<file path="src/rtl/demux_pkg.sv">
// Shared constants and state encoding for the 1:4 round-robin dispatcher.
package demux_pkg;

    localparam int unsigned NUM_CH = 4;
    localparam int unsigned SEL_W  = 2;

    // IDLE: output register empty. HOLD: one word is waiting on channel out_sel.
    typedef enum logic {
        IDLE = 1'b0,
        HOLD = 1'b1
    } state_e;

    // One-hot decode of a channel select.
    function automatic logic [NUM_CH-1:0] sel_onehot(input logic [SEL_W-1:0] sel);
        logic [NUM_CH-1:0] oh;
        oh      = '0;
        oh[sel] = 1'b1;
        return oh;
    endfunction

endpackage

</file>
<file path="src/rtl/demux4_dispatcher_rr_pick4.sv">
// Round-robin picker: first set bit of mask scanning ptr, ptr+1, ... with wrap 3->0.
module rr_pick4
    import demux_pkg::*;
(
    input  logic [SEL_W-1:0]  ptr,
    input  logic [NUM_CH-1:0] mask,
    output logic [SEL_W-1:0]  sel,
    output logic              any
);

    logic [NUM_CH-1:0] rot;

    // Rotate the mask so bit 0 is the channel at ptr.
    always_comb begin
        rot = '0;
        for (int i = 0; i < int'(NUM_CH); i++) begin
            rot[i] = mask[SEL_W'(ptr + SEL_W'(i))];
        end
    end

    // Scan from the far end so the nearest set bit wins; sel is don't-care when mask is zero.
    always_comb begin
        sel = ptr;
        for (int i = int'(NUM_CH) - 1; i >= 0; i--) begin
            if (rot[i]) begin
                sel = SEL_W'(ptr + SEL_W'(i));
            end
        end
    end

    assign any = |mask;

endmodule

</file>
<file path="src/rtl/demux4_dispatcher.sv">
// Round-robin 1:4 dispatcher: one-word output register, select/valid for a 1:4 demux.
module demux4_dispatcher
    import demux_pkg::*;
#(
    parameter int unsigned DATA_W = 8,
    parameter int unsigned CNT_W  = 16
) (
    input  logic              clk,
    input  logic              rst_n,
    input  logic              in_valid,
    output logic              in_ready,
    input  logic [DATA_W-1:0] in_data,
    input  logic [NUM_CH-1:0] ch_en,
    output logic [NUM_CH-1:0] out_valid,
    input  logic [NUM_CH-1:0] out_ready,
    output logic [DATA_W-1:0] out_data,
    output logic [SEL_W-1:0]  out_sel,
    output logic [CNT_W-1:0]  word_cnt,
    output logic              busy
);

    state_e             state_q, state_d;
    logic [SEL_W-1:0]   ptr_q,   ptr_d;
    logic [SEL_W-1:0]   sel_q,   sel_d;
    logic [DATA_W-1:0]  data_q,  data_d;
    logic [CNT_W-1:0]   cnt_q,   cnt_d;
    logic               run_q,   run_d;

    logic [SEL_W-1:0]   pick_ptr;
    logic [SEL_W-1:0]   pick_sel;
    logic               pick_any;
    logic               out_fire;
    logic               in_fire;

    // Back-to-back reloads continue from the channel after the one just served.
    assign pick_ptr = (state_q == HOLD) ? SEL_W'(sel_q + SEL_W'(1)) : ptr_q;

    rr_pick4 u_pick (
        .ptr  (pick_ptr),
        .mask (ch_en),
        .sel  (pick_sel),
        .any  (pick_any)
    );

    // Handshake decode; run_q keeps in_ready low while reset is asserted.
    always_comb begin
        in_ready = 1'b0;
        out_fire = 1'b0;
        if (state_q == HOLD) begin
            out_fire = out_ready[sel_q];
            in_ready = run_q & out_ready[sel_q] & pick_any;
        end else begin
            in_ready = run_q & pick_any;
        end
        in_fire = in_valid & in_ready;
    end

    // Next-state, pointer, held word and counter.
    always_comb begin
        state_d = state_q;
        ptr_d   = ptr_q;
        sel_d   = sel_q;
        data_d  = data_q;
        cnt_d   = cnt_q;
        run_d   = 1'b1;
        case (state_q)
            IDLE: begin
                if (in_fire) begin
                    data_d  = in_data;
                    sel_d   = pick_sel;
                    state_d = HOLD;
                end
            end
            HOLD: begin
                if (out_fire) begin
                    cnt_d = CNT_W'(cnt_q + CNT_W'(1));
                    ptr_d = SEL_W'(sel_q + SEL_W'(1));
                    if (in_fire) begin
                        data_d  = in_data;
                        sel_d   = pick_sel;
                        state_d = HOLD;
                    end else begin
                        state_d = IDLE;
                    end
                end
            end
            default: begin
                state_d = IDLE;
            end
        endcase
    end

    // State and datapath registers.
    always_ff @(posedge clk or negedge rst_n) begin
        if (!rst_n) begin
            state_q <= IDLE;
            ptr_q   <= '0;
            sel_q   <= '0;
            data_q  <= '0;
            cnt_q   <= '0;
            run_q   <= 1'b0;
        end else begin
            state_q <= state_d;
            ptr_q   <= ptr_d;
            sel_q   <= sel_d;
            data_q  <= data_d;
            cnt_q   <= cnt_d;
            run_q   <= run_d;
        end
    end

    // Output decode from registered state only.
    always_comb begin
        out_valid = '0;
        if (state_q == HOLD) begin
            out_valid = sel_onehot(sel_q);
        end
    end

    assign out_data = data_q;
    assign out_sel  = sel_q;
    assign word_cnt = cnt_q;
    assign busy     = (state_q == HOLD);

endmodule

</file>
<file path="config.mk">
export PLATFORM = asap7
export DESIGN_NAME = demux4_dispatcher
export DESIGN_NICKNAME = d
export VERILOG_FILES = /design/src/rtl/demux_pkg.sv /design/src/rtl/demux4_dispatcher_rr_pick4.sv /design/src/rtl/demux4_dispatcher.sv
export SDC_FILE = /design/constraint.sdc
export NUM_CORES = 1
export LEC_CHECK = 0
export ABC_AREA = 1
export CORE_MARGIN = 1.5
export CORE_UTILIZATION = 45
export CORNER = WC
export DETAILED_ROUTE_END_ITERATION = 7
export DONT_BUFFER_PORTS = 1
export HOLD_SLACK_MARGIN = 15.0
export PLACE_DENSITY = 0.62
export REMOVE_ABC_BUFFERS = 1
export SLEW_MARGIN = 5
export SYNTH_ARGS = -nofsm -noshare
export SYNTH_HDL_FRONTEND = slang
export SYNTH_SLANG_ARGS = --single-unit
</file>
<file path="constraint.sdc">
# times in ps, capacitances in fF
create_clock -name clk -period 950 [get_ports clk]
set_clock_uncertainty 5 [all_clocks]
set_input_delay 95 -clock clk [delete_from_list [all_inputs] [get_ports clk]]
set_output_delay 95 -clock clk [all_outputs]
set_load 1 [all_outputs]
</file>
# Word level (Yosys, flattened, before mapping)
# Cells that the tools add are included.
[word_totals] word_cells=55 out_inout_bits=32 regBits=30 inputBits=19
[op_classes] reduce_logical=3 n_addsub=5 magnitude_cmp=6 n_bitwise=5 muxes=29 n_eq_ne=1
[op_table] operator="adder 16 x 1 -> 16 bit, second input constant" n=1
[op_table] operator="two-way mux 8 bit" n=2
[op_table] operator="case mux 8 bit (2 select lines)" n=1
[op_table] operator="less-than comparator 2 x 3 -> 1 bit, second input constant" n=5
[op_table] operator="two-way mux 2 bit" n=7
[op_table] operator="binary-select mux 1 bit (select 2 bit)" n=5
[op_table] operator="two-way mux 1 bit" n=10
[op_table] operator="adder 2 x 1 -> 2 bit, second input constant" n=2
[op_table] operator="adder 2 bit, second input constant" n=2
[op_table] operator="AND 1 bit" n=4
[op_table] operator="two-way mux 4 bit" n=1
[op_table] operator="case mux 2 bit (2 select lines)" n=1
[op_table] operator="OR reduction 4 bit" n=1
[op_table] operator="demux 1 bit (select 2 bit)" n=1
[op_table] operator="greater-or-equal comparator 2 x 1 -> 1 bit, second input constant" n=1
[op_table] operator="inequality test 2 x 1 -> 1 bit, second input constant" n=1
[op_table] operator="case mux 1 bit (2 select lines)" n=1
[op_table] operator="AND reduction 2 bit" n=1
[op_table] operator="logical AND 1 bit" n=1
[op_table] operator="NOT 1 bit" n=1

# Longest topological paths before layout
[depth] word_depth=12 depth_mapped=10 depth_no_buf=9

# Hierarchy
# A second synthesis with hierarchy kept.
[hier_totals] hier_cells=249 hier_area_um2=32.484
[modules_own_cells] mod="demux4_dispatcher" area_per_inst_um2=28.781 seq_area_each_um2=11.372 cells_each=211 n_inst=1
[modules_own_cells] mod="rr_pick4" area_per_inst_um2=3.703 seq_area_each_um2=0.000 cells_each=38 n_inst=1

# Worst setup path after synthesis
# No wires, ideal clock.
[synth_path] kind="reg2reg" start="register state_q, in the netlist busy" end="register sel_q[0], in the netlist out_sel[0]" synth_period_minus_slack_ps=447.0 stages_incl_launch_ff=10 setup_time_ps=36.1 required_ps=908.9 setup_slack_ps=503.0 n_path_buf=0 t_arrival_ps=405.9 path_cell_list="DFFASRHQNx1 > INVx4 > NOR2x2 > AOI21x1 > XOR2x2 > INVx2 > AOI21x1 > OAI21x1 > XOR2x2 > AOI21x1"
[synth_between] elab_chain_cells=11 elab_cells_between_ends=24 cone_classes="add/sub (3); eq/ne (1); mux (18); bitwise (2)"
[synth_rtl] item="start, declared" line_no="demux4_dispatcher.sv:22" text="state_e state_q, state_d;"
[synth_rtl] item="start signal, assigned" line_no="demux4_dispatcher.sv:103" text="state_q <= state_d;"
[synth_rtl] item="two-way mux 2 bit" line_no="demux4_dispatcher.sv:36" text="assign pick_ptr = (state_q == HOLD) ? SEL_W'(sel_q + SEL_W'(1)) : ptr_q;"
[synth_rtl] item="adder 2 bit" line_no="demux4_dispatcher_rr_pick4.sv:17, demux4_dispatcher_rr_pick4.sv:26"
[synth_rtl] item="binary-select mux 1 bit (select 2 bit)" line_no="demux4_dispatcher_rr_pick4.sv:17" text="rot[i] = mask[SEL_W'(ptr + SEL_W'(i))];"
[synth_rtl] item="two-way mux 1 bit (implied by the code)" line_no="demux4_dispatcher_rr_pick4.sv:17"
[synth_rtl] item="two-way mux 2 bit (4 in series)" line_no="demux4_dispatcher_rr_pick4.sv:25" text="if (rot[i]) begin"
[synth_rtl] item="two-way mux 2 bit" line_no="demux4_dispatcher.sv:68, demux4_dispatcher.sv:78"
[synth_rtl] item="two-way mux 2 bit" line_no="demux4_dispatcher.sv:75" text="if (out_fire) begin"
[synth_rtl] item="case mux 2 bit (2 select lines)" line_no="demux4_dispatcher.sv:66" text="case (state_q)"
[synth_rtl] item="end signal, assigned" line_no="demux4_dispatcher.sv:105" text="sel_q <= sel_d;"
[synth_rtl] item="end, declared" line_no="demux4_dispatcher.sv:24" text="logic [SEL_W-1:0] sel_q, sel_d;"
# Several ways; a longest one is shown, not always the timed one. The select of a mux whose other input is x is not followed.
# A chain may end at the register's enable or synchronous reset.

# Worst setup path after layout
[layout_path] start="register sel_q[0], in the netlist out_sel[0]" end="register sel_q[1], in the netlist out_sel[1]"
[layout_between] elab_cells_between_ends=28 cone_classes="add/sub (4); eq/ne (1); mux (20); bitwise (3)"
[layout_rtl] item="binary-select mux 1 bit (select 2 bit) (*)" line_no="demux4_dispatcher.sv:51" text="in_ready = run_q & out_ready[sel_q] & pick_any;"
[layout_rtl] item="two-way mux 1 bit (implied by the code) (*)" line_no="demux4_dispatcher.sv:51"
[layout_rtl] item="AND 1 bit (*) (2 in series)" line_no="demux4_dispatcher.sv:51"
[layout_rtl] item="two-way mux 1 bit (*)" line_no="demux4_dispatcher.sv:49" text="if (state_q == HOLD) begin"
[layout_rtl] item="named net in_ready" line_no="demux4_dispatcher.sv:11" text="output logic in_ready,"
[layout_rtl] item="AND 1 bit (*)" line_no="demux4_dispatcher.sv:55" text="in_fire = in_valid & in_ready;"
[layout_rtl] item="two-way mux 2 bit (*)" line_no="demux4_dispatcher.sv:68, demux4_dispatcher.sv:78"
[layout_rtl] item="two-way mux 2 bit" line_no="demux4_dispatcher.sv:75"
[layout_rtl] item="case mux 2 bit (2 select lines) (*)" line_no="demux4_dispatcher.sv:66"
# The timed path passes the listed nets; every way through them passes the cells marked *. The select of a mux whose other input is x is not followed.

==> summary.md <==
| Metric | Value |
|---|---|
| Status | finished clean |
| DRC viols | 0 |
| Post-synthesis xor/xnor area fraction | 0.108 |
| Net Sw Power | 0.0654 mW |
| Detailed placement HPWL | 394 um |
| Buffers on Ports | 0 |
| Crit path max-delay family | compound AO/OA/AOI/OAI gates |
| Die area | 120 um2 |
| Root Buffer | BUFx2 |
| Routed M2 length | 167 um |
| Area grow syn2layout | 11.9% |
| Area leader, netlist | DFFASRHQNx1 |
| Slowest CP cell | DFFASRHQNx1 |
| PwrDens | 4750 nW/um2 |
| Crit path cell chain | OA21x2, OA21x2, AO21x2, NOR2x2, NOR2x1, NAND2x1, INVx1, OAI21x1, OAI21x1 |
| Slew HR | 0.369 |
| Worst-margin pin slew | 202 ps |
| Top-count cell post-synth | INVx1 |
| Worst r2r src | out_sel[0] |
| RSZ-0062 raised after global routing | no |
| Post-CTS Hold Buffers | 2 |
| Worst vdd ir | 1.28 mV |
| Max-slew violation count | 0 |
| Power share of the clock group | 0.140 |
| Global-route usage over all layers | 0.0519 |
| Largest net degree at the start of global routing | 31 |
| Fin crit share | 0.611 |
| Synth Area per Inst | 0.136 um2 |
| CORE AREA | 59.6 um2 |
| Total setup buffers inserted after CTS | 0 |
| Tot Pwr | 0.151 mW |
| R2R depth | 9 |
| Final min period | 580 ps |
| Switching Share | 0.433 |
| Crit Path Max Fanout | 11 |
| Final instance area | 31.8 um2 |
| Final Hold Viols | 0 |
| Max-cap violations | 0 |
| Rows | 28 |
| Routed Antenna Nets | 0 |
| Crit path launch type | flop |
| Number of buffers and inverters on the critical path | 1 |
| Critical path launch point | out_sel[0] |
| Largest family of logic cells by synthesized area | simple AND/OR/NAND/NOR gates |
| Die W | 10.9 um |
| GP Congestion | 0.524 |
| Share of layout cells above drive strength 1 | 0.270 |
| Critical Path End Type | flop |
| DR WL M4 | 58 um |
| Worst hold path class | in -> reg |
| Gate power share | 0.555 |
| Lkg Pwr | 292 nW |
| Vias in the first global route | 1,677 |
| Post-synthesis simple-gate area fraction | 0.252 |
| Top-level port count | 51 |
| CP Class | reg -> reg |
| #FFs+latches synth | 30 |
| Clk buf depth | 2 |
| Clk pin slew, worst setup/hold paths | 49 ps |
| Flop pwr share | 0.305 |
| Largest stage delay, worst path | 154 ps |
| CTS tree | built |
| Final nets | 262 |
| Sum Neg Setup Slack | 0 ps |
| DR iter-0 viols | 39 |
| Async set-reset flop share out of synthesis | 1.00 |
| Antenna cell count | 0 |
| Congestion Overflow GR | 0 |
| Vias per inst | 5.86 |
| First-pass GRT wire length | 797 um |
| Seq/Total Area, Yosys | 0.401 |
| Post-synthesis adder-cell area fraction | 0 |
| Top post-synthesis cells by area | DFFASRHQNx1, XOR2x2, AO21x1, INVx1, AND3x1 |
| Top cell type's share of synthesized area | 0.401 |
| # resized after CTS | 0 |
| Yosys warnings | 1 |
| Crit path depth | 9 |
| Via Count | 1,759 |
| Compound-Gate Fraction of Synth Area | 0.152 |
| Clock buffer count from CTS | 5 |
| Critical Path AT | 627 ps |
| # setup viols final | 0 |
| Power Internal | 0.0852 mW |
| Cell Area, Placed | 30.8 um2 |
| H-tree levels | 2 |
| Starting Density | 0.476 |
| Die Height | 10.9 um |
| Synth cell count leaders | INVx1, DFFASRHQNx1, AO21x1 |
| Ys flop type | DFFASRHQNx1 |
| Post-synthesis cell type count | 30 |
| Fmax | 1.72 GHz |
| Crit path required time | 997 ps |
| Setup WS pre-CTS | 365 ps |
| Clock sinks | 30 |
| Clock latency on the worst-skew pair | 75 ps |
| Gate Count Post-Synth | 209 |
| Setup slack after layout | 370 ps |
| Hold path start | in_valid |
| Crit Reg-Reg Endpoint | out_sel[1] |
| M3 Routed Length | 227 um |
| Pre-antenna DRT Iters | 2 |
| Register-to-Register Setup Slack | 370 ps |
| WL final | 489 um |
| Routed len/inst | 1.63 um |
| Critical path destination | out_sel[1] |
| Synthesized cell area | 28.4 um2 |
==> how the worst min path moves through the flow <==
stage | to | slack [ps] | depth (start not counted)
floorplan | busy | 62 | 0
global placement | out_sel[1] | 63 | 0
detailed placement | out_sel[1] | 63 | 0
CTS | out_data[0] | 25 | 2
global route | out_data[1] | 20 | 2
finish | out_data[5] | 28 | 2
==> per-stage QoR <==
step,utilization,hold slack (ps),cells
finish,0.533,27.9,300
detailed placement,0.517,63.2,290
global route,0.533,20.3,300
CTS,0.533,25.0,300
floorplan,-,61.8,234
global placement,0.517,63.3,290
==> placed cells by master, fill, tap and decap left out, drive strengths merged <==
| cell | netlist | final |
|---|---|---|
| INV | 40 | 41 |
| OR3 | 1 | 1 |
| XOR2 | 18 | 18 |
| AND4 | 1 | 1 |
| AND2 | 11 | 11 |
| NAND3 | 2 | 2 |
| OR2 | 1 | 1 |
| AND3 | 17 | 17 |
| AOI21 | 7 | 7 |
| NOR2 | 20 | 20 |
| NAND2 | 14 | 14 |
| TIEHI | 1 | 31 |
| DFFASRHQN | 30 | 30 |
| AO21 | 21 | 21 |
| XNOR2 | 1 | 1 |
| NOR3 | 2 | 2 |
| OAI21 | 8 | 8 |
| OA21 | 7 | 7 |
| BUF | 5 | 9 |
| OR4 | 2 | 2 |
==> flip-flops by register name, indices dropped and copies added, names as in the netlist <==
| signal | flops |
|---|---|
| ptr_q | 2 |
| run_q | 1 |
| out_sel | 2 |
| word_cnt | 16 |
| out_data | 8 |
| busy | 1 |
==> cells by family after synthesis <==
group / count (synthesis)
xor gates and xnor gates: 19
AOI/OAI and AO/OA: 43
and+or+nand+nor: 71
DFF: 30
other: 1
buffers and inverters: 45
==> worst reg2reg max path: stages (launching register included) <==
cell and delay [ps]:
DFFASRHQNx1 154, OA21x2 61, OA21x2 32, AO21x2 37, NOR2x2 24, NOR2x1 70, NAND2x1 80, INVx1 50
OAI21x1 27, OAI21x1 20
==> power groups by stage <==
stage	clock network, mW	registers, mW	logic, mW
floorplan	0	0.0461	0.0770
global route	0.0224	0.0468	0.0891
detailed placement	0	0.0470	0.0840
CTS	0.0215	0.0462	0.0849
global placement	0	0.0469	0.0838
finish	0.0211	0.0460	0.0839
==> layout make-up <==
| class | count | area (um2) |
|---|---|---|
| fill | 358 | 27.8 |
| multi-input combinational | 133 | 14.6 |
| sequential | 30 | 11.4 |
| inverter | 40 | 1.88 |
| tap | 56 | 1.63 |
| tie | 31 | 1.36 |
| clock buffer | 7 | 0.744 |
| timing repair buffer | 2 | 0.146 |
| clock inverter | 1 | 0.0875 |
==> per-layer routing <==
layer  part of all wire  track usage  vias to the layer above
M1                    -            -                      684
M2                 0.34        0.100                      942
M3                 0.46       0.0978                      102
M4                 0.12       0.0317                       31
M5                0.074       0.0259                        0
M6                    0            0                        0
M7                    0            0                        -
(Power assumes the default switching activity.)
